Note: the PDK is modified. The flow below ran on IHP SG13G2 with a modified .lib file, in which the cells' delays, pin capacitances and power were randomly rescaled. The results are therefore not those of the original IHP SG13G2. The other PDK files (.lef, .gds, wire RC) are unchanged.

### src/rtl/rv32_shift_issue_stage_if.sv
// Issue-side and writeback-side handshake bundle for rv32_shift_issue_stage.
// The stage is the slave: it consumes instructions and produces results.
interface rv32_shift_issue_stage_if #(
  parameter int TAG_W = 4
);
  logic             in_valid;
  logic             in_ready;
  logic [31:0]      in_instr;
  logic [31:0]      in_rs1;
  logic [31:0]      in_rs2;
  logic [TAG_W-1:0] in_tag;

  logic             out_valid;
  logic             out_ready;
  logic [31:0]      out_result;
  logic [4:0]       out_rd;
  logic [TAG_W-1:0] out_tag;
  logic             out_illegal;

  modport master (
    output in_valid, in_instr, in_rs1, in_rs2, in_tag, out_ready,
    input  in_ready, out_valid, out_result, out_rd, out_tag, out_illegal
  );

  modport slave (
    input  in_valid, in_instr, in_rs1, in_rs2, in_tag, out_ready,
    output in_ready, out_valid, out_result, out_rd, out_tag, out_illegal
  );
endinterface

### src/rtl/rv32_shift_issue_stage.sv
// Two-stage issue/retire wrapper around an external RV32 barrel shifter (SLL/SRL/SRA + imm forms).
// Define SHIFT_ISSUE_ILLEGAL_EN to carry non-shift encodings to writeback flagged out_illegal.
module rv32_shift_issue_stage #(
  parameter int TAG_W = 4,
  parameter int CNT_W = 16
) (
  input  logic                 clk,
  input  logic                 rst,
  input  logic                 flush,
  rv32_shift_issue_stage_if.slave bus,
  output logic                 sh_enable,
  output logic                 sh_logical,
  output logic                 sh_direction,
  output logic                 sh_immediate,
  output logic [31:0]          sh_code_bus,
  output logic [31:0]          sh_rs1,
  output logic [31:0]          sh_rs2,
  input  logic [31:0]          sh_rd1,
  output logic [CNT_W-1:0]     shift_count
);

`ifdef SHIFT_ISSUE_ILLEGAL_EN
  localparam bit KEEP_ILLEGAL = 1'b1;
`else
  localparam bit KEEP_ILLEGAL = 1'b0;
`endif

  localparam int         STAGES = 2;
  localparam logic [6:0] OP_IMM = 7'b0010011;
  localparam logic [6:0] OP_REG = 7'b0110011;

  typedef struct packed {
    logic [31:0]      instr;
    logic [31:0]      rs1;
    logic [4:0]       amt;
    logic [TAG_W-1:0] tag;
    logic             is_shift;
    logic             dir;
    logic             log_r;
    logic             imm;
  } s1_t;

  typedef struct packed {
    logic [31:0]      result;
    logic [4:0]       rd;
    logic [TAG_W-1:0] tag;
    logic             illegal;
  } s2_t;

  logic [STAGES:1] vld_pipe;
  s1_t             s1, s1_d;
  s2_t             s2, s2_d;
  logic            s1_adv, s2_adv, accept, s2_load;

  logic [6:0] opc, f7;
  logic [2:0] f3;
  logic       dec_imm, dec_reg, dec_sll, dec_srl, dec_sra;

  // Only the low five bits of rs2 ever reach the shifter.
  logic unused_rs2;
  assign unused_rs2 = ^bus.in_rs2[31:5];

  always_comb begin
    opc     = bus.in_instr[6:0];
    f3      = bus.in_instr[14:12];
    f7      = bus.in_instr[31:25];
    dec_imm = (opc == OP_IMM);
    dec_reg = (opc == OP_REG);
    dec_sll = (dec_imm || dec_reg) && (f3 == 3'b001) && (f7 == 7'b0000000);
    dec_srl = (dec_imm || dec_reg) && (f3 == 3'b101) && (f7 == 7'b0000000);
    dec_sra = (dec_imm || dec_reg) && (f3 == 3'b101) && (f7 == 7'b0100000);

    s1_d          = '0;
    s1_d.instr    = bus.in_instr;
    s1_d.rs1      = bus.in_rs1;
    s1_d.amt      = bus.in_rs2[4:0];
    s1_d.tag      = bus.in_tag;
    s1_d.is_shift = dec_sll || dec_srl || dec_sra;
    s1_d.dir      = dec_srl || dec_sra;
    s1_d.log_r    = dec_srl;
    s1_d.imm      = dec_imm;
  end

  assign s2_adv      = !vld_pipe[2] || bus.out_ready;
  assign s1_adv      = vld_pipe[1] && s2_adv;
  assign bus.in_ready = !rst && !flush && (!vld_pipe[1] || s2_adv);
  assign accept      = bus.in_valid && bus.in_ready;

  // Non-shift entries only occupy S2 when they are to be reported as illegal.
  assign s2_load = s1.is_shift || KEEP_ILLEGAL;

  always_comb begin
    s2_d         = '0;
    s2_d.result  = s1.is_shift ? sh_rd1 : '0;
    s2_d.rd      = s1.instr[11:7];
    s2_d.tag     = s1.tag;
    s2_d.illegal = KEEP_ILLEGAL && !s1.is_shift;
  end

  always_ff @(posedge clk) begin
    if (rst) begin
      vld_pipe    <= '0;
      s1          <= '0;
      s2          <= '0;
      shift_count <= '0;
    end else begin
      if (flush) begin
        vld_pipe <= '0;
      end else begin
        if (accept)      vld_pipe[1] <= 1'b1;
        else if (s1_adv) vld_pipe[1] <= 1'b0;
        if (s1_adv)             vld_pipe[2] <= s2_load;
        else if (bus.out_ready) vld_pipe[2] <= 1'b0;
      end
      if (accept) s1 <= s1_d;
      if (s1_adv) s2 <= s2_d;
      if (bus.out_valid && bus.out_ready && !s2.illegal && (shift_count != '1))
        shift_count <= shift_count + CNT_W'(1);
    end
  end

  // Controls are gated so the shifter sees all-zero when there is no shift to do.
  assign sh_enable    = vld_pipe[1] && s1.is_shift;
  assign sh_logical   = sh_enable && s1.log_r;
  assign sh_direction = sh_enable && s1.dir;
  assign sh_immediate = sh_enable && s1.imm;
  assign sh_code_bus  = s1.instr;
  assign sh_rs1       = s1.rs1;
  assign sh_rs2       = {27'b0, s1.amt};

  assign bus.out_valid   = vld_pipe[2];
  assign bus.out_result  = s2.result;
  assign bus.out_rd      = s2.rd;
  assign bus.out_tag     = s2.tag;
  assign bus.out_illegal = s2.illegal;

endmodule

### src/flat_wrapper.sv
// flat-port wrapper written by rule: the top's interface ports become plain ports
module rv32_shift_issue_stage_flat 
#(
  parameter int TAG_W = 4,
  parameter int CNT_W = 16
)
  (clk, rst, flush, sh_enable, sh_logical, sh_direction, sh_immediate, sh_code_bus, sh_rs1, sh_rs2, sh_rd1, shift_count, bus_in_valid, bus_in_instr, bus_in_rs1, bus_in_rs2, bus_in_tag, bus_out_ready, bus_in_ready, bus_out_valid, bus_out_result, bus_out_rd, bus_out_tag, bus_out_illegal);
  rv32_shift_issue_stage_if #(.TAG_W(TAG_W)) bus_i ();
  input  logic clk;
  input  logic rst;
  input  logic flush;
  output logic sh_enable;
  output logic sh_logical;
  output logic sh_direction;
  output logic sh_immediate;
  output logic [31:0] sh_code_bus;
  output logic [31:0] sh_rs1;
  output logic [31:0] sh_rs2;
  input  logic [31:0] sh_rd1;
  output logic [CNT_W-1:0] shift_count;
  input wire logic [$bits(bus_i.in_valid)-1:0] bus_in_valid;
  input wire logic [$bits(bus_i.in_instr)-1:0] bus_in_instr;
  input wire logic [$bits(bus_i.in_rs1)-1:0] bus_in_rs1;
  input wire logic [$bits(bus_i.in_rs2)-1:0] bus_in_rs2;
  input wire logic [$bits(bus_i.in_tag)-1:0] bus_in_tag;
  input wire logic [$bits(bus_i.out_ready)-1:0] bus_out_ready;
  output wire logic [$bits(bus_i.in_ready)-1:0] bus_in_ready;
  output wire logic [$bits(bus_i.out_valid)-1:0] bus_out_valid;
  output wire logic [$bits(bus_i.out_result)-1:0] bus_out_result;
  output wire logic [$bits(bus_i.out_rd)-1:0] bus_out_rd;
  output wire logic [$bits(bus_i.out_tag)-1:0] bus_out_tag;
  output wire logic [$bits(bus_i.out_illegal)-1:0] bus_out_illegal;
  assign bus_i.in_valid = bus_in_valid;
  assign bus_i.in_instr = bus_in_instr;
  assign bus_i.in_rs1 = bus_in_rs1;
  assign bus_i.in_rs2 = bus_in_rs2;
  assign bus_i.in_tag = bus_in_tag;
  assign bus_i.out_ready = bus_out_ready;
  assign bus_in_ready = bus_i.in_ready;
  assign bus_out_valid = bus_i.out_valid;
  assign bus_out_result = bus_i.out_result;
  assign bus_out_rd = bus_i.out_rd;
  assign bus_out_tag = bus_i.out_tag;
  assign bus_out_illegal = bus_i.out_illegal;
  rv32_shift_issue_stage #(.TAG_W(TAG_W), .CNT_W(CNT_W)) u_core (.clk(clk), .rst(rst), .flush(flush), .bus(bus_i), .sh_enable(sh_enable), .sh_logical(sh_logical), .sh_direction(sh_direction), .sh_immediate(sh_immediate), .sh_code_bus(sh_code_bus), .sh_rs1(sh_rs1), .sh_rs2(sh_rs2), .sh_rd1(sh_rd1), .shift_count(shift_count));
endmodule
### config.mk
export PLATFORM = ihp-sg13g2
export DESIGN_NAME = rv32_shift_issue_stage_flat
export DESIGN_NICKNAME = d
export VERILOG_FILES = /design/src/rtl/rv32_shift_issue_stage_if.sv /design/src/rtl/rv32_shift_issue_stage.sv /design/src/flat_wrapper.sv
export SDC_FILE = /design/constraint.sdc
export NUM_CORES = 1
export LEC_CHECK = 0
export BUFFER_PORTS_ARGS = -buffer_cell sg13g2_buf_2
export CORE_MARGIN = 20
export CORE_UTILIZATION = 35
export DETAILED_ROUTE_END_ITERATION = 7
export GPL_TIMING_DRIVEN = 0
export LIB_FILES = /design/modified/sg13g2_stdcell_typ_1p20V_25C.lib
export SLEW_MARGIN = 20
export SYNTH_ARGS = -nofsm -noshare
export SYNTH_HDL_FRONTEND = slang
export SYNTH_SLANG_ARGS = --single-unit
### constraint.sdc
create_clock -name clk -period 2.64 [get_ports clk]
set_clock_uncertainty 0.05 [all_clocks]
set_input_delay 0.264 -clock clk [delete_from_list [all_inputs] [get_ports clk]]
set_output_delay 0.264 -clock clk [all_outputs]
set_load 0.05 [all_outputs]
### ihp-sg13g2_excerpts/config.mk
# Excerpt of ihp-sg13g2/config.mk
# A value set with ?= is a default, which the design's own settings replace.
export DONT_USE_CELLS += \
sg13g2_lgcp_1 \
sg13g2_sighold \
sg13g2_slgcp_1 \
sg13g2_dfrbp_2
export CORE_MARGIN ?= 17.5
export PLACE_DENSITY ?= 0.65
export MIN_ROUTING_LAYER    ?= Metal2
export MAX_ROUTING_LAYER    ?= Metal5
### ihp-sg13g2_excerpts/tech.lef
# Excerpt of ihp-sg13g2/lef/sg13g2_tech.lef
LAYER Metal1
  TYPE ROUTING ;
  DIRECTION HORIZONTAL ;
  PITCH 0.42 ;
  WIDTH 0.16 ;
END Metal1
LAYER Metal2
  TYPE ROUTING ;
  DIRECTION VERTICAL ;
  PITCH 0.48 ;
  WIDTH 0.20 ;
END Metal2
LAYER Metal3
  TYPE ROUTING ;
  DIRECTION HORIZONTAL ;
  PITCH 0.42 ;
  WIDTH 0.20 ;
END Metal3
LAYER Metal4
  TYPE ROUTING ;
  DIRECTION VERTICAL ;
  PITCH 0.48 ;
  WIDTH 0.20 ;
END Metal4
LAYER Metal5
  TYPE ROUTING ;
  DIRECTION HORIZONTAL ;
  PITCH 0.42 ;
  WIDTH 0.20 ;
END Metal5
# Excerpt of ihp-sg13g2/lef/sg13g2_stdcell.lef
SITE CoreSite
  CLASS CORE ;
  SIZE 0.48 BY 3.78 ;
END CoreSite
### ihp-sg13g2_excerpts/setRC.tcl
# Excerpt of ihp-sg13g2/setRC.tcl
# Resistance in kohm and capacitance in pF, per um of wire. Final timing uses extracted values instead.
set_layer_rc -layer Metal2 -resistance 2.53519E-03 -capacitance 1.69121E-04
set_layer_rc -layer Metal3 -resistance 1.54329E-03 -capacitance 1.82832E-04
set_layer_rc -layer Metal4 -resistance 6.31424E-04 -capacitance 1.66454E-04
set_layer_rc -layer Metal5 -resistance 6.84051E-04 -capacitance 8.57431E-05
set_wire_rc -signal -resistance 2.07259E-03 -capacitance 1.73072E-04
set_wire_rc -clock -resistance 2.48603E-03 -capacitance 1.44812E-04
### ihp-sg13g2_excerpts/modified/cells.lib
/* modified .lib (not the original values) */
/* An excerpt, not the whole library; the values are the modified ones that the flow read. Cells:
   for some kinds of gate, the type with the most total area after synthesis (run 1). Some cells of
   the worst setup path after synthesis (run 1) are included. Some of that path's arcs have their
   delay table, with only the index points near the path's slews and loads. Where several tables fit
   an arc's edges, the slowest sets its delay; tables that set no delay on this path are left out.
   The other tables are samples, cut to their first index points. Other cells, attributes and tables
   are omitted. */
/* /design/modified/sg13g2_stdcell_typ_1p20V_25C.lib (modified) */
library (sg13g2_stdcell_typ_1p20V_25C) {
  delay_model : table_lookup;
  capacitive_load_unit (1,pf);
  leakage_power_unit : "1pW";
  time_unit : "1ns";
  voltage_unit : "1V";
  nom_voltage : 1.2;
  power_lut_template (POWER_7x7ds1) {
    variable_1 : input_transition_time;
    variable_2 : total_output_net_capacitance;
  }
  lu_table_template (TIMING_DELAY_7x7ds1) {
    variable_1 : input_net_transition;
    variable_2 : total_output_net_capacitance;
  }
  power_lut_template (passive_POWER_7x1ds1) {
    variable_1 : input_transition_time;
  }
  cell (sg13g2_a21oi_1) {
    area : 9.072;
    cell_leakage_power : 50.3699;
    pin (Y) {
      direction : "output";
      function : "!((A1*A2)+B1)";
      max_capacitance : 0.3;
      timing () {
        related_pin : "A1";
        timing_sense : negative_unate;
        timing_type : combinational;
        cell_rise (TIMING_DELAY_7x7ds1) {
          index_1 ("0.0186, 0.0966, 0.174");
          index_2 ("0.001, 0.0234, 0.039");
          values ( \
            "0.050663, 0.192999, 0.290235", \
            "0.0784596, 0.228055, 0.325749", \
            "0.0936755, 0.257528, 0.356465" \
          );
        }
      }
      internal_power () {
        related_pin : "B1";
        rise_power (POWER_7x7ds1) {
          index_1 ("0.0186, 0.0966, 0.174");
          index_2 ("0.001, 0.0234, 0.039");
          values ( \
            "0.00121263, 0.00145457, 0.00143226", \
            "0.00118049, 0.00132001, 0.00134598", \
            "0.00126376, 0.00127861, 0.00131079" \
          );
        }
      }
    }
    pin (A1) {
      direction : "input";
      capacitance : 0.00271253;
      rise_capacitance : 0.00268733;
      fall_capacitance : 0.00273773;
    }
    pin (A2) {
      direction : "input";
      capacitance : 0.00274454;
      rise_capacitance : 0.00278624;
      fall_capacitance : 0.00270284;
    }
    pin (B1) {
      direction : "input";
      capacitance : 0.00259046;
      rise_capacitance : 0.00265392;
      fall_capacitance : 0.00252701;
    }
  }
  cell (sg13g2_and2_1) {
    area : 9.072;
    cell_leakage_power : 66.0528;
    pin (X) {
      direction : "output";
      function : "(A*B)";
      max_capacitance : 0.3;
    }
    pin (A) {
      direction : "input";
      capacitance : 0.00226288;
      rise_capacitance : 0.00226449;
      fall_capacitance : 0.00226126;
    }
    pin (B) {
      direction : "input";
      capacitance : 0.00225715;
      rise_capacitance : 0.00230465;
      fall_capacitance : 0.00220964;
    }
  }
  cell (sg13g2_and4_1) {
    area : 14.5152;
    pin (X) {
      direction : "output";
      function : "(A*B*C*D)";
      max_capacitance : 0.3;
      timing () {
        related_pin : "B";
        timing_sense : positive_unate;
        timing_type : combinational;
        cell_rise (TIMING_DELAY_7x7ds1) {
          index_1 ("0.3294, 0.6408");
          index_2 ("0.001, 0.0234");
          values ( \
            "0.284384, 0.399547", \
            "0.354789, 0.477757" \
          );
        }
      }
    }
    pin (A) {
      direction : "input";
      capacitance : 0.0021091;
      rise_capacitance : 0.0020972;
      fall_capacitance : 0.00212099;
    }
    pin (B) {
      direction : "input";
      capacitance : 0.00222125;
      rise_capacitance : 0.00225193;
      fall_capacitance : 0.00219057;
    }
    pin (C) {
      direction : "input";
      capacitance : 0.00221716;
      rise_capacitance : 0.00225612;
      fall_capacitance : 0.00217819;
    }
    pin (D) {
      direction : "input";
      capacitance : 0.00222424;
      rise_capacitance : 0.00227161;
      fall_capacitance : 0.00217687;
    }
  }
  cell (sg13g2_buf_1) {
    area : 7.2576;
    cell_leakage_power : 70.6029;
    pin (X) {
      direction : "output";
      function : "A";
      max_capacitance : 0.3;
    }
    pin (A) {
      direction : "input";
      capacitance : 0.00210495;
      rise_capacitance : 0.00213224;
      fall_capacitance : 0.00207767;
    }
  }
  cell (sg13g2_buf_2) {
    area : 9.072;
    pin (X) {
      direction : "output";
      function : "A";
      max_capacitance : 0.6;
      timing () {
        related_pin : "A";
        timing_sense : positive_unate;
        timing_type : combinational;
        cell_rise (TIMING_DELAY_7x7ds1) {
          index_1 ("0.0186, 0.0966");
          index_2 ("0.001, 0.0468");
          values ( \
            "0.0560683, 0.126202", \
            "0.0935084, 0.164723" \
          );
        }
      }
    }
    pin (A) {
      direction : "input";
      capacitance : 0.00243591;
      rise_capacitance : 0.00247659;
      fall_capacitance : 0.00239523;
    }
  }
  cell (sg13g2_dfrbpq_1) {
    area : 48.9888;
    cell_leakage_power : 413.518;
    pin (Q) {
      direction : "output";
      function : "IQ";
      max_capacitance : 0.3;
      timing () {
        related_pin : "CLK";
        timing_sense : non_unate;
        timing_type : rising_edge;
        cell_rise (TIMING_DELAY_7x7ds1) {
          index_1 ("0.0186, 0.0966");
          index_2 ("0.039, 0.0648");
          values ( \
            "0.450282, 0.572461", \
            "0.515328, 0.636898" \
          );
        }
      }
    }
    pin (CLK) {
      direction : "input";
      capacitance : 0.00221574;
      rise_capacitance : 0.00237548;
      fall_capacitance : 0.00202938;
      internal_power () {
        rise_power (passive_POWER_7x1ds1) {
          index_1 ("0.0186, 0.0966");
          values ( \
            "0.00574434, 0.00554346" \
          );
        }
      }
    }
    pin (D) {
      direction : "input";
      capacitance : 0.0011357;
      rise_capacitance : 0.00112762;
      fall_capacitance : 0.00114378;
    }
    pin (RESET_B) {
      direction : "input";
      capacitance : 0.00406933;
      rise_capacitance : 0.00407727;
      fall_capacitance : 0.0040627;
    }
    ff (IQ,IQN) {
      clear : "RESET_B'";
      clocked_on : "CLK";
      next_state : "D";
    }
  }
  cell (sg13g2_inv_1) {
    area : 5.4432;
    cell_leakage_power : 44.7323;
    pin (Y) {
      direction : "output";
      function : "!(A)";
      max_capacitance : 0.3;
      timing () {
        related_pin : "A";
        timing_sense : negative_unate;
        timing_type : combinational;
        cell_rise (TIMING_DELAY_7x7ds1) {
          index_1 ("0.0186, 0.0966, 0.174");
          index_2 ("0.001, 0.0234, 0.039");
          values ( \
            "0.0292019, 0.120554, 0.181955", \
            "0.0565634, 0.180878, 0.244726", \
            "0.0702322, 0.228663, 0.299957" \
          );
        }
      }
    }
    pin (A) {
      direction : "input";
      capacitance : 0.00255203;
      rise_capacitance : 0.00259809;
      fall_capacitance : 0.00250598;
    }
  }
  cell (sg13g2_mux2_1) {
    area : 18.144;
    cell_leakage_power : 105.926;
    pin (X) {
      direction : "output";
      function : "(!S*A0)+(S*A1)";
      max_capacitance : 0.3;
      timing () {
        related_pin : "S";
        timing_sense : negative_unate;
        timing_type : combinational;
        when : "(A0 * !A1)";
        cell_fall (TIMING_DELAY_7x7ds1) {
          index_1 ("0.174, 0.3294");
          index_2 ("0.001, 0.0234, 0.039");
          values ( \
            "0.320822, 0.430194, 0.490615", \
            "0.371478, 0.481007, 0.541261" \
          );
        }
      }
    }
    pin (A0) {
      direction : "input";
      capacitance : 0.00333666;
      rise_capacitance : 0.00338761;
      fall_capacitance : 0.0032857;
    }
    pin (A1) {
      direction : "input";
      capacitance : 0.00346153;
      rise_capacitance : 0.00351228;
      fall_capacitance : 0.00341078;
    }
    pin (S) {
      direction : "input";
      capacitance : 0.00606037;
      rise_capacitance : 0.00611591;
      fall_capacitance : 0.00600484;
    }
  }
  cell (sg13g2_nand2_1) {
    area : 7.2576;
    cell_leakage_power : 48.7474;
    pin (Y) {
      direction : "output";
      function : "!(A*B)";
      max_capacitance : 0.3;
      internal_power () {
        related_pin : "B";
        rise_power (POWER_7x7ds1) {
          index_1 ("0.0186, 0.0966");
          index_2 ("0.001, 0.0234, 0.039");
          values ( \
            "0.000959075, 0.00103162, 0.00101948", \
            "0.00088407, 0.000964685, 0.00096724" \
          );
        }
      }
    }
    pin (A) {
      direction : "input";
      capacitance : 0.0026262;
      rise_capacitance : 0.00266415;
      fall_capacitance : 0.00258824;
    }
    pin (B) {
      direction : "input";
      capacitance : 0.00271009;
      rise_capacitance : 0.00281739;
      fall_capacitance : 0.00260278;
    }
  }
  cell (sg13g2_nand3_1) {
    area : 9.072;
    pin (Y) {
      direction : "output";
      function : "!(A*B*C)";
      max_capacitance : 0.3;
      timing () {
        related_pin : "C";
        timing_sense : negative_unate;
        timing_type : combinational;
        cell_fall (TIMING_DELAY_7x7ds1) {
          index_1 ("0.0186, 0.0966");
          index_2 ("0.001, 0.0234");
          values ( \
            "0.0520075, 0.175187", \
            "0.0754325, 0.203624" \
          );
        }
      }
    }
    pin (A) {
      direction : "input";
      capacitance : 0.00262059;
      rise_capacitance : 0.00265332;
      fall_capacitance : 0.00258786;
    }
    pin (B) {
      direction : "input";
      capacitance : 0.00273864;
      rise_capacitance : 0.00283457;
      fall_capacitance : 0.0026427;
    }
    pin (C) {
      direction : "input";
      capacitance : 0.00271104;
      rise_capacitance : 0.00282123;
      fall_capacitance : 0.00260086;
    }
  }
  cell (sg13g2_nor2b_1) {
    area : 9.072;
    cell_leakage_power : 58.6161;
    pin (Y) {
      direction : "output";
      function : "!(A+!B_N)";
      max_capacitance : 0.3;
    }
    pin (A) {
      direction : "input";
      capacitance : 0.00230955;
      rise_capacitance : 0.00236793;
      fall_capacitance : 0.00225117;
    }
    pin (B_N) {
      direction : "input";
      capacitance : 0.00179008;
      rise_capacitance : 0.00181394;
      fall_capacitance : 0.00176623;
    }
  }
  cell (sg13g2_nor3_1) {
    area : 9.072;
    pin (Y) {
      direction : "output";
      function : "!(A+B+C)";
      max_capacitance : 0.3;
      timing () {
        related_pin : "C";
        timing_sense : negative_unate;
        timing_type : combinational;
        cell_rise (TIMING_DELAY_7x7ds1) {
          index_1 ("0.174, 0.3294");
          index_2 ("0.001, 0.0234");
          values ( \
            "0.133029, 0.435593", \
            "0.164813, 0.518136" \
          );
        }
      }
    }
    pin (A) {
      direction : "input";
      capacitance : 0.00237867;
      rise_capacitance : 0.0023464;
      fall_capacitance : 0.00241094;
    }
    pin (B) {
      direction : "input";
      capacitance : 0.00238759;
      rise_capacitance : 0.00237999;
      fall_capacitance : 0.00239519;
    }
    pin (C) {
      direction : "input";
      capacitance : 0.00229002;
      rise_capacitance : 0.00235118;
      fall_capacitance : 0.00222886;
    }
  }
  cell (sg13g2_o21ai_1) {
    area : 9.072;
    cell_leakage_power : 67.1192;
    pin (Y) {
      direction : "output";
      function : "!((A1+A2)*B1)";
      max_capacitance : 0.3;
      timing () {
        related_pin : "A1";
        timing_sense : negative_unate;
        timing_type : combinational;
        cell_rise (TIMING_DELAY_7x7ds1) {
          index_1 ("0.0186, 0.0966");
          index_2 ("0.001, 0.0234, 0.039");
          values ( \
            "0.0815466, 0.272825, 0.4038", \
            "0.116325, 0.312359, 0.44368" \
          );
        }
      }
    }
    pin (A1) {
      direction : "input";
      capacitance : 0.00323669;
      rise_capacitance : 0.00332561;
      fall_capacitance : 0.00314776;
    }
    pin (A2) {
      direction : "input";
      capacitance : 0.00320698;
      rise_capacitance : 0.00338644;
      fall_capacitance : 0.00302751;
    }
    pin (B1) {
      direction : "input";
      capacitance : 0.00308124;
      rise_capacitance : 0.00316764;
      fall_capacitance : 0.00299485;
    }
  }
  cell (sg13g2_or2_1) {
    area : 9.072;
    cell_leakage_power : 99.9586;
    pin (X) {
      direction : "output";
      function : "(A+B)";
      max_capacitance : 0.3;
      timing () {
        related_pin : "A";
        timing_sense : positive_unate;
        timing_type : combinational;
        cell_rise (TIMING_DELAY_7x7ds1) {
          index_1 ("0.0186, 0.0966");
          index_2 ("0.001, 0.0234, 0.039");
          values ( \
            "0.0512937, 0.11133, 0.150854", \
            "0.0851127, 0.145625, 0.185198" \
          );
        }
      }
    }
    pin (A) {
      direction : "input";
      capacitance : 0.00209844;
      rise_capacitance : 0.00209041;
      fall_capacitance : 0.00210646;
    }
    pin (B) {
      direction : "input";
      capacitance : 0.00195255;
      rise_capacitance : 0.00199662;
      fall_capacitance : 0.00190848;
    }
  }
  cell (sg13g2_tiehi) {
    area : 7.2576;
    cell_leakage_power : 45.2916;
    pin (L_HI) {
      direction : "output";
      function : "1";
    }
  }
}
# results with the modified .lib
# Use of the excerpt's cells after synthesis (run 1)

Instances and area:

| cell                          | number | area of all instances (um2) |
|---|---|---|
| dfrbpq_1                      | 136    | 6662.5 |
| nand2_1                       | 206    | 1495.1 |
| a21oi_1                       | 125    | 1134.0 |
| buf_1                         | 144    | 1045.1 |
| nand3_1                       | 41     | 372.0 |
| mux2_1                        | 7      | 127.0 |
| nor2b_1                       | 10     | 90.7 |
| o21ai_1                       | 9      | 81.6 |
| nor3_1                        | 8      | 72.6 |
| and2_1                        | 7      | 63.5 |
| inv_1                         | 8      | 43.5 |
| and4_1                        | 2      | 29.0 |
| buf_2                         | 3      | 27.2 |
| or2_1                         | 2      | 18.1 |
| tiehi                         | 1      | 7.3 |
| types not in the excerpt (10) | 33     | 359.3 |
| total                         | 742    | 11628.5 |

# Cell delays on the worst setup path before layout (run 1)

OpenSTA, ideal clock, no wires.

Path kind: reg-to-reg
Launch clock arrival: 0.0000 ns

Arcs:

| cell     | arc      | edges        | slew at the input (ns) | fanout | load (pF) | arc delay (ns) | output arrival (ns) |
|---|---|---|---|---|---|---|---|
| dfrbpq_1 | CLK -> Q | rise -> rise | 0.0000                 | 6      | 0.0636    | 0.5513         | 0.5513 |
| and4_1   | B -> X   | rise -> rise | 0.4490                 | 1      | 0.0025    | 0.3192         | 0.8705 |
| buf_2    | A -> X   | rise -> rise | 0.0636                 | 5      | 0.0136    | 0.0972         | 0.9676 |
| nand3_1  | C -> Y   | rise -> fall | 0.0411                 | 5      | 0.0160    | 0.1419         | 1.1096 |
| nor3_1   | C -> Y   | fall -> rise | 0.2024                 | 1      | 0.0061    | 0.2100         | 1.3196 |
| mux2_1   | S -> X   | rise -> fall | 0.1941                 | 1      | 0.0011    | 0.3281         | 1.6477 |

Arrival: 1.6477 ns
Data required time: 2.3688 ns
Slack: 0.7211 ns

# results with the modified .lib
==> results.py, run 1 <==
metrics = {
    "floorplanning": {
        "initial_core_util_pct": 35.98,
        "coreArea_um2": 32320,
        "die_width_um": 222.3,
        "fp-row-count": 47,
        "io_pins": 297,
        "dieArea_um2": 49410,
        "die_h_um": 222.3,
        "n_tap_cell": 0,
    },
    "critical_path": {
        "cpPeakStageDelay_ps": 410,
        "critPathSlowestCell": "dfrbpq_1",
        "crit_buf_inv": 5,
        "regToRegStartpoint": "u_core.vld_pipe[2]",
        "required_ps": 2740,
        "crit_path_max_fanout": 8,
        "cp_common_cell": "buf_1",
        "startpoint": "u_core.vld_pipe[2]",
        "ff2ff_path_depth": 9,
        "path_cells": "nand3b_1 > nand3_1 > buf_1 > buf_1 > buf_1 > buf_1 > buf_1 > nand2_1 > a21oi_1",
        "cp_top_family": "buffers and inverters",
        "cp_data_arrival_time_ps": 2010,
        "worst-path-stages": 9,
        "crit_type": "reg -> reg",
        "end_kind": "register",
        "cp-start-kind": "register",
        "rrSetupSlack_ps": 730,
    },
    "synth": {
        "yosys_warnings": 1,
        "synth_compound_area_share_pct": 10.45,
        "synth-main-ff-cell": "dfrbpq_1",
        "synth_area_leader_cell": "dfrbpq_1",
        "ys_types": 25,
        "ys_seq_area_share_pct": 57.29,
        "synthMuxAreaShare_pct": 1.092,
        "syn_inst": 742,
        "synth_top_area_share_pct": 57.29,
        "syn_area_um2": 11630,
        "synthSimpleGateAreaFrac_pct": 21.44,
        "synth_comb_area_leader": "simple AND/OR/NAND/NOR gates",
        "synth-seq-cells": 136,
        "synth_common_cells": "nand2_1, buf_1, dfrbpq_1",
        "ys_top_cells_by_area": "dfrbpq_1, nand2_1, a21oi_1, buf_1, nand3_1",
        "avgSynthCellArea_um2": 15.67,
        "synth-xor-area-share_pct": 0,
        "synth_most_common_cell": "nand2_1",
    },
    "power": {
        "vdd_drop_max_mv": 5.884,
        "swShare_pct": 24.13,
        "p_leak_uw": 0.7840,
        "power_density_nw_per_um2": 223.3,
        "internal-power_uw": 2935,
        "seq_power_share_pct": 38.4,
        "p_sw_uw": 933.9,
        "clkPwrFrac_pct": 53.5,
        "finalPower_uw": 3870,
        "comb_power_share_pct": 8.1,
    },
    "grt": {
        "grt_usage_pct": 8.548,
        "grt_pass1_vias": 6340,
        "antenna_found_initial": 0,
        "grt_max_degree": 17,
        "grt_pass1_wl_mm": 46.64,
        "grt_overflow": 0,
    },
    "min_path": {
        "worstHoldPathCells": 3,
        "hp-start": "bus_in_rs1[16]",
        "hp-class": "in -> reg",
    },
    "finish": {
        "layout-drive-gt1-share_pct": 23.98,
        "area_delta_synth_final_pct": 49.02,
        "nFillCells": 1860,
        "nNetsFinal": 1403,
        "final_core_util_pct": 53.62,
        "n_antenna_cell": 0,
    },
    "timing": {
        "drv_fanout": 1,
        "max_clock_freq_mhz": 523.8,
        "fin_hold_ws_ps": 42.84,
        "setup_viol": 0,
        "slew_viol_final": 0,
        "finalHoldViolations": 0,
        "period_needed_ps": 1909,
        "rsz0062_at_grt": "false",
        "final.setup.tns_ps": 0,
        "finalCritPeriodShare_pct": 72.32,
        "tightest_slew_ps": 556.0,
        "slew_headroom_pct": 77.83,
    },
    "routing": {
        "drc": 0,
        "drtAntennaViolNets": 0,
        "drt_iter0_drc": 232,
        "dr.pass1.iters": 4,
        "drt-wirelength-per-cell_um": 25.31,
        "routed_wirelength_mm": 32.20,
        "vias": 6251,
        "routed_via_density": 4.914,
    },
    "clock_network": {
        "cts.sinks": 136,
        "postCtsSetupBuffers": 0,
        "cts_tree": "done",
        "cts_buffers": 49,
        "htree_levels": 5,
        "cts.clk_slew.worst_paths_ps": 20,
        "clock_path_buffers": 3,
        "clk_latency_ps": 360,
        "root_buffer": "buf_8",
    },
    "place": {
        "dp_hpwl_mm": 25.84,
        "gp_congestion": 0.5642,
        "numPortBuffers": 241,
    },
    "outcome": {
        "outcome": "finished, violations left",
        "violations": "fanout limit",
    },
    "job": {
        "cap_violations": 0,
    },
}
## worst reg2reg max path, delay by kind of cell, from the launching register on
kind,cells,stage delay [ps]
buffers and inverters,5,830
DFF,1,410
and+or+nand+nor,3,340
AOI/OAI and AO/OA,1,80
## final timing paths
check / end
setup / recovery: u_core.sh_rs1[2]
hold / removal: u_core.sh_rs1[16]
setup reg to reg: u_core.sh_rs1[2]
hold reg to reg: u_core.s1[1]
## cells by family (layout without fill, tap and decap cells)
| family | Yosys count | after routing |
|---|---|---|
| simple gates | 308 | 308 |
| buf+inv | 155 | 523 |
| flops | 136 | 136 |
| compound gates | 134 | 134 |
| mux | 7 | 7 |
| other cells | 2 | 164 |
## timing repair
| action | in CTS | in global routing |
|---|---|---|
| hold endpoints to repair | 0 | 28 |
| hold buffers | 0 | 28 |
| resized for setup | 0 | 0 |
| endpoints found under the setup margin | 0 | 0 |
## per-stage QoR
step,cell area (um^2),instances,worst slack [ps]
floorplan,12800,904,721.1
global placement,14990,1145,780.0
detailed placement,15300,1187,440.6
CTS,16870,1244,676.3
global route,17330,1272,570.8
finish,17330,1272,730.8
## cell usage in the layout (no fill, tap or decap), types with 9 or more instances in the layout
master / n
nand3_1: 41
dlygate4sd3_1: 28
buf_1: 186
o21ai_1: 9
a21oi_1: 125
dfrbpq_1: 136
tielo: 28
nor2_1: 10
buf_8: 33
buf_2: 252
nand2_1: 206
buf_16: 16
nor2b_1: 10
tiehi: 136
## layout make-up
cell class / instances / area, um^2 / share of cell area, %
Tie cell: 164 / 1190 / 6.868
Sequential cell: 136 / 6662 / 38.45
Inverter: 8 / 43.55 / 0.2513
Multi-Input combinational cell: 449 / 3836 / 22.13
Timing Repair Buffer: 311 / 2948 / 17.01
Clock buffer: 57 / 1577 / 9.099
Buffer: 147 / 1072 / 6.188
## state kept, by name (all words and copies together) (netlist names)
register	cells
u_core.bus.out_result	32
u_core.sh_code_bus	32
u_core.sh_rs1	32
u_core.shift_count	16
u_core.s1	7
u_core.bus.out_rd	5
u_core.sh_rs2	5
u_core.bus.out_tag	4
u_core.vld_pipe	2
u_core.s2_load	1
## per-layer routing
metal / GRT usage, % / routed length (um)
Metal2: 21.39 / 17060
Metal4: 0.1797 / 1108
Metal3: 13.48 / 14030
Metal5: 0 / 0
## power by group through the flow
stage / clock network [uW] / registers, uW / logic [uW]
2_1_floorplan: 0 / 1500 / 176
3_3_place_gp: 0 / 1500 / 277
3_5_place_dp: 0 / 1500 / 288
4_1_cts: 2100 / 1490 / 290
5_1_grt: 2200 / 1490 / 347
6_report: 2070 / 1490 / 313
No activity file was read; power rests on OpenSTA's default activity.
==> inputs of run 2 (changes only) <==
--- a/config.mk
+++ b/config.mk
@@ -5,6 +5,7 @@
 export SDC_FILE = /design/constraint.sdc
 export NUM_CORES = 1
 export LEC_CHECK = 0
+export ABC_AREA = 1
 export BUFFER_PORTS_ARGS = -buffer_cell sg13g2_buf_2
 export CORE_MARGIN = 20
 export CORE_UTILIZATION = 35
==> constraint.sdc (replaced) <==
create_clock -name clk -period 1.7 [get_ports clk]
set_clock_uncertainty 0.05 [all_clocks]
set_input_delay 0.17 -clock clk [delete_from_list [all_inputs] [get_ports clk]]
set_output_delay 0.17 -clock clk [all_outputs]
set_load 0.05 [all_outputs]
# results with the modified .lib
==> run 2 against run 1 <==
Compared with the run above:
- the flow finishes with violations (fanout limit, setup timing)
- critical path type unchanged
- largest power group unchanged
- first-iteration DRC count shrank 1.7%
- synthesized cell count down 0.13%
- register-to-register slack got worse by 900 ps
==> results.py, run 2 <==
metrics = {
    "outcome": {
        "outcome": "finished, violations left",
        "violations": "fanout limit, setup timing",
    },
    "timing": {
        "setup_viol": 15,
        "drv_fanout": 1,
        "rsz0062_at_grt": "true",
        "setup_ws_ps": -173.6,
        "finalCritPeriodShare_pct": 110.2,
        "slew_headroom_pct": 90.13,
        "finalHoldViolations": 0,
        "tightest_slew_ps": 247.5,
        "max_clock_freq_mhz": 533.7,
        "slew_viol_final": 0,
        "period_needed_ps": 1874,
    },
    "clock_network": {
        "clk_latency_ps": 360,
        "cts_tree": "done",
        "root_buffer": "buf_8",
        "cts.clk_slew.worst_paths_ps": 30,
        "cts_buffers": 49,
        "clock_path_buffers": 3,
        "htree_levels": 5,
        "cts.sinks": 136,
    },
    "place": {
        "dp_hpwl_mm": 24.92,
        "place_area_um2": 15260,
        "gp_congestion": 0.5228,
        "numPortBuffers": 240,
    },
    "synth": {
        "synth-main-ff-cell": "dfrbpq_1",
        "synth_area_leader_cell": "dfrbpq_1",
        "syn_inst": 741,
        "avgSynthCellArea_um2": 15.65,
        "synth_common_cells": "buf_1, dfrbpq_1, a21oi_1",
        "synth-seq-cells": 136,
        "ys_seq_area_share_pct": 57.44,
        "synth_top_area_share_pct": 57.44,
        "syn_area_um2": 11600,
        "synth_most_common_cell": "buf_1",
        "ys_types": 21,
        "yosys_warnings": 1,
        "ys_top_cells_by_area": "dfrbpq_1, a21oi_1, buf_1, o21ai_1, nand2_1",
    },
    "min_path": {
        "hp-class": "in -> reg",
    },
    "power": {
        "power_density_nw_per_um2": 341.7,
        "p_sw_uw": 1526,
        "comb_power_share_pct": 10.0,
        "vdd_drop_max_mv": 9.594,
        "swShare_pct": 24.79,
        "p_leak_uw": 0.7568,
        "seq_power_share_pct": 37.9,
        "internal-power_uw": 4629,
        "finalPower_uw": 6156,
        "clkPwrFrac_pct": 52.1,
    },
    "grt": {
        "grt_max_degree": 17,
        "grt_pass1_wl_mm": 45.91,
        "grt_pass1_vias": 6474,
        "grt_usage_pct": 8.396,
        "grt_overflow": 0,
        "antenna_found_initial": 0,
    },
    "finish": {
        "final_core_util_pct": 55.89,
        "n_antenna_cell": 0,
        "seq_area_um2": 6673,
        "layout_common_cells": "buf_2, buf_1, tiehi",
        "layout-drive-gt1-share_pct": 26.88,
        "final_common_cell": "buf_2",
        "stdcell_area_um2": 18020,
        "multiInputGateArea_um2": 3404,
        "area_delta_synth_final_pct": 55.31,
        "nNetsFinal": 1443,
        "nFillCells": 1838,
    },
    "critical_path": {
        "cp-start-kind": "register",
        "crit_type": "reg -> reg",
        "cp_data_arrival_time_ps": 1960,
        "required_ps": 1780,
        "end_kind": "register",
        "crit_path_max_fanout": 3,
    },
    "routing": {
        "drt_iter0_drc": 228,
        "drc": 0,
        "vias": 6209,
        "routed_wirelength_mm": 31.77,
        "drtAntennaViolNets": 0,
        "dr.pass1.iters": 4,
        "drt-wirelength-per-cell_um": 24.20,
        "routed_via_density": 4.729,
    },
    "floorplanning": {
        "die_width_um": 222.0,
        "die_h_um": 222.0,
        "coreArea_um2": 32230,
        "n_tap_cell": 0,
        "fp-row-count": 47,
        "dieArea_um2": 49300,
        "io_pins": 297,
        "initial_core_util_pct": 35.98,
    },
    "job": {
        "cap_violations": 0,
    },
}
-- run 2: stage by stage --
stage / TNS (ps) / cells / setup WS, ps / hold slack, ps
after floorplan: -5757 / 903 / -407.0 / 254.9
after global placement: -9017 / 1143 / -523.7 / 323.3
after detailed placement: -24690 / 1184 / -755.6 / 326.3
after CTS: -2887 / 1300 / -219.1 / 0.3117
after global routing: -5853 / 1313 / -390.7 / -9.704
final: -2305 / 1313 / -173.6 / 17.50
-- run 2: path summary, 6_finish.rpt --
| path | depth (start not counted) | slack, ps | to | start |
|---|---|---|---|---|
| max reg2reg | 13 | -170 | u_core.shift_count[13] | u_core.shift_count[1] |
| min reg2reg | 2 | 390 | u_core.bus.out_result[5] | u_core.bus.out_result[5] |
| min | 3 | 20 | u_core.s1[5] | bus_in_tag[1] |
| max | 13 | -170 | u_core.shift_count[13] | u_core.shift_count[1] |
-- run 2: power groups by stage --
| stage | combinational, uW | clock, uW | sequential, uW |
|---|---|---|---|
| after floorplan | 342 | 0 | 2350 |
| after global placement | 522 | 0 | 2350 |
| after detailed placement | 541 | 0 | 2350 |
| after CTS | 595 | 3250 | 2340 |
| after global routing | 675 | 3420 | 2340 |
| final | 614 | 3210 | 2340 |
-- run 2: repair_timing --
action	CTS	global route
resized for setup	20	14
setup endpoints to repair	73	73
pin swaps	9	7
setup buffers	19	5
hold buffers	44	8
hold endpoints to repair	44	8
-- run 2: cell families after synthesis --
group,count (synthesis),synth area share (%)
buffers and inverters,229,13.22
AO/OA/AOI/OAI,217,17.44
AND/OR/NAND/NOR,145,10.28
flip-flops,136,57.44
XOR/XNOR,12,1.502
other,2,0.1251
-- run 2: per-layer routing --
layer / vias to the layer above / track usage, % / wire length (um)
Metal1: 3376 / - / -
Metal3: 79 / 13.33 / 13600
Metal2: 2746 / 20.72 / 17490
Metal4: 8 / 0.3602 / 650
Metal5: - / 0 / 32
-- run 2: layout make-up --
type | count | area share, %
buffer | 139 | 5.811
tie | 164 | 6.607
clock buffer | 58 | 8.792
timing repair buffer | 353 | 20.16
inverter | 89 | 2.689
sequential | 136 | 37.04
multi-input combinational | 374 | 18.89
-- run 2: worst max-delay path: stages, from the launching register on --
cell and delay, ps:
dfrbpq_2 310, nand3_1 110, nor2b_2 110, nand4_1 130
nor2b_2 110, nand4_1 130, nor2b_2 120, buf_1 100
buf_1 60, buf_1 100, nand2_1 70, xnor2_1 110
nand2_2 70, a21oi_2 70
==> inputs of run 3 (changes only) <==
--- a/config.mk
+++ b/config.mk
@@ -5,13 +5,14 @@
 export SDC_FILE = /design/constraint.sdc
 export NUM_CORES = 1
 export LEC_CHECK = 0
-export ABC_AREA = 1
+export ABC_AREA = 0
 export BUFFER_PORTS_ARGS = -buffer_cell sg13g2_buf_2
 export CORE_MARGIN = 20
-export CORE_UTILIZATION = 35
+export CORE_UTILIZATION = 45
 export DETAILED_ROUTE_END_ITERATION = 7
 export GPL_TIMING_DRIVEN = 0
 export LIB_FILES = /design/modified/sg13g2_stdcell_typ_1p20V_25C.lib
+export PLACE_DENSITY = 0.79
 export SLEW_MARGIN = 20
 export SYNTH_ARGS = -nofsm -noshare
 export SYNTH_HDL_FRONTEND = slang
# results with the modified .lib
==> run 3 against run 2 <==
Compared with the run above:
- the run ends with fanout limit unresolved
- sequential power about the same
- register-to-register slack improved by 240 ps
- power increased by 0.15%
- worst hold slack improved by 50 ps
- cell area increased by 4.7%
- clock power increased by 1%
- combinational power decreased by 2%
- critical path depth decreased by 7
- critical endpoint is now u_core.shift_count[10]
==> results.py, run 3 (synthesis results as in run 1) <==
metrics = {
    "routing": {
        "routed_via_density": 5.276,
        "metal3_length_mm": 14.59,
        "dr.pass1.iters": 4,
        "vias": 7196,
        "routed_wirelength_mm": 37.48,
        "drtAntennaViolNets": 0,
        "drt-wirelength-per-cell_um": 27.48,
        "drt_iter0_drc": 385,
        "drt-metal2-wl_mm": 19.91,
        "drc": 0,
        "wl_metal4_mm": 2.979,
    },
    "clock_network": {
        "cts.sinks": 136,
        "cts.clk_slew.worst_paths_ps": 20,
        "cts_tree": "done",
        "clock_path_buffers": 3,
        "htree_levels": 5,
        "cts_buffers": 49,
        "clk_latency_ps": 350,
        "root_buffer": "buf_8",
    },
    "finish": {
        "layout-drive-gt1-share_pct": 25.22,
        "stdcell_area_um2": 18850,
        "area_delta_synth_final_pct": 62.13,
        "layout_common_cells": "buf_2, nand2_1, buf_1",
        "n_antenna_cell": 0,
        "nNetsFinal": 1494,
        "layoutNonFillerInstCount": 1364,
        "final_common_cell": "buf_2",
    },
    "floorplanning": {
        "coreArea_um2": 24850,
        "dieArea_um2": 40300,
        "initial_core_util_pct": 46.80,
        "fp-row-count": 41,
        "die_h_um": 200.8,
        "n_tap_cell": 0,
        "io_pins": 297,
        "die_width_um": 200.8,
    },
    "place": {
        "dpl.cell_count": 1187,
        "dp_hpwl_mm": 24.99,
        "numPortBuffers": 241,
        "place_area_um2": 15320,
        "gp_congestion": 0.5574,
    },
    "outcome": {
        "outcome": "finished, violations left",
        "violations": "fanout limit",
    },
    "timing": {
        "finalHoldViolations": 0,
        "finalCritPeriodShare_pct": 96.01,
        "tightest_slew_ps": 341.2,
        "slew_viol_final": 0,
        "slew_headroom_pct": 86.39,
        "drv_fanout": 1,
        "period_needed_ps": 1632,
        "setup_viol": 0,
        "max_clock_freq_mhz": 612.7,
        "final.setup.tns_ps": 0,
        "rsz0062_at_grt": "true",
    },
    "critical_path": {
        "regToRegStartpoint": "u_core.vld_pipe[2]",
        "rrSetupSlack_ps": 70,
        "ff2ff_path_depth": 6,
        "crit_end": "u_core.shift_count[10]",
        "required_ps": 1790,
        "end_kind": "register",
        "crit_path_max_fanout": 5,
        "cp-start-kind": "register",
        "cp_data_arrival_time_ps": 1720,
        "r2r_end": "u_core.shift_count[10]",
        "startpoint": "u_core.vld_pipe[2]",
        "crit_type": "reg -> reg",
    },
    "job": {
        "cap_violations": 0,
    },
    "grt": {
        "grt_overflow": 0,
        "antenna_found_initial": 0,
        "grt_max_degree": 17,
        "grt_usage_pct": 12.17,
        "grt_pass1_vias": 7091,
        "grt_pass1_wl_mm": 53.60,
    },
    "power": {
        "finalPower_uw": 6165,
        "power_density_nw_per_um2": 327.0,
        "p_leak_uw": 0.3923,
        "vdd_drop_max_mv": 4.818,
    },
    "min_path": {
        "hp-class": "in -> reg",
    },
}
## run 3: stage by stage
stage          setup WS [ps]  hold WS, ps  utilization (%)
2_1_floorplan         -23.67        253.1                -
3_3_place_gp          -5.170        317.7            60.44
3_5_place_dp          -320.8        317.7            61.66
4_1_cts                2.905        47.89            75.25
5_1_grt               -10.85        65.38            75.88
6_report               67.85        67.15            75.88
## run 3: layer usage
metal	up-vias	GRT usage [%]	share of wire (%)
Metal1	3546	-	-
Metal2	3333	32.09	53
Metal3	315	16.73	39
Metal4	2	1.762	7.9
Metal5	-	0	0.019
## run 3: area by class of cell
class,instances,area [um^2]
sequential,136,6690
fill,1003,5993
timing repair buffer,403,4394
multi-input combinational,449,3883
clock buffer,58,1584
tie,164,1190
buffer,146,1067
inverter,8,45.36
## run 3: what timing repair did
item,4_1_cts,5_1_grt
gates resized for setup,7,18
setup buffers,4,9
pin swaps,1,5
hold endpoints to repair,107,0
endpoints found under the setup margin,46,66
hold buffers,107,0
## run 3: worst max-delay path, cell delays in order (launching register included)
cell and delay (ps):
dfrbpq_2 340, buf_1 100, nand4_1 180, or2_1 140, buf_1 120, nor3_2 160, mux2_1 310
## run 3: power by group
group	internal [uW]	switching, uW
sequential	2290	17.6
clock	2130	1120
combinational	215	385
total	4640	1530
## run 3: worst min path at each step
stage | startpoint | to | slack (ps) | cells past startpoint
2_1_floorplan | bus_in_tag[0] | u_core.s1[4] | 250 | 2
3_3_place_gp | bus_in_instr[15] | u_core.sh_code_bus[15] | 320 | 3
3_5_place_dp | bus_in_rs1[17] | u_core.sh_rs1[17] | 320 | 3
4_1_cts | bus_out_ready | u_core.vld_pipe[2] | 50 | 3
5_1_grt | bus_out_ready | u_core.vld_pipe[2] | 70 | 3
6_report | bus_out_ready | u_core.vld_pipe[2] | 70 | 3
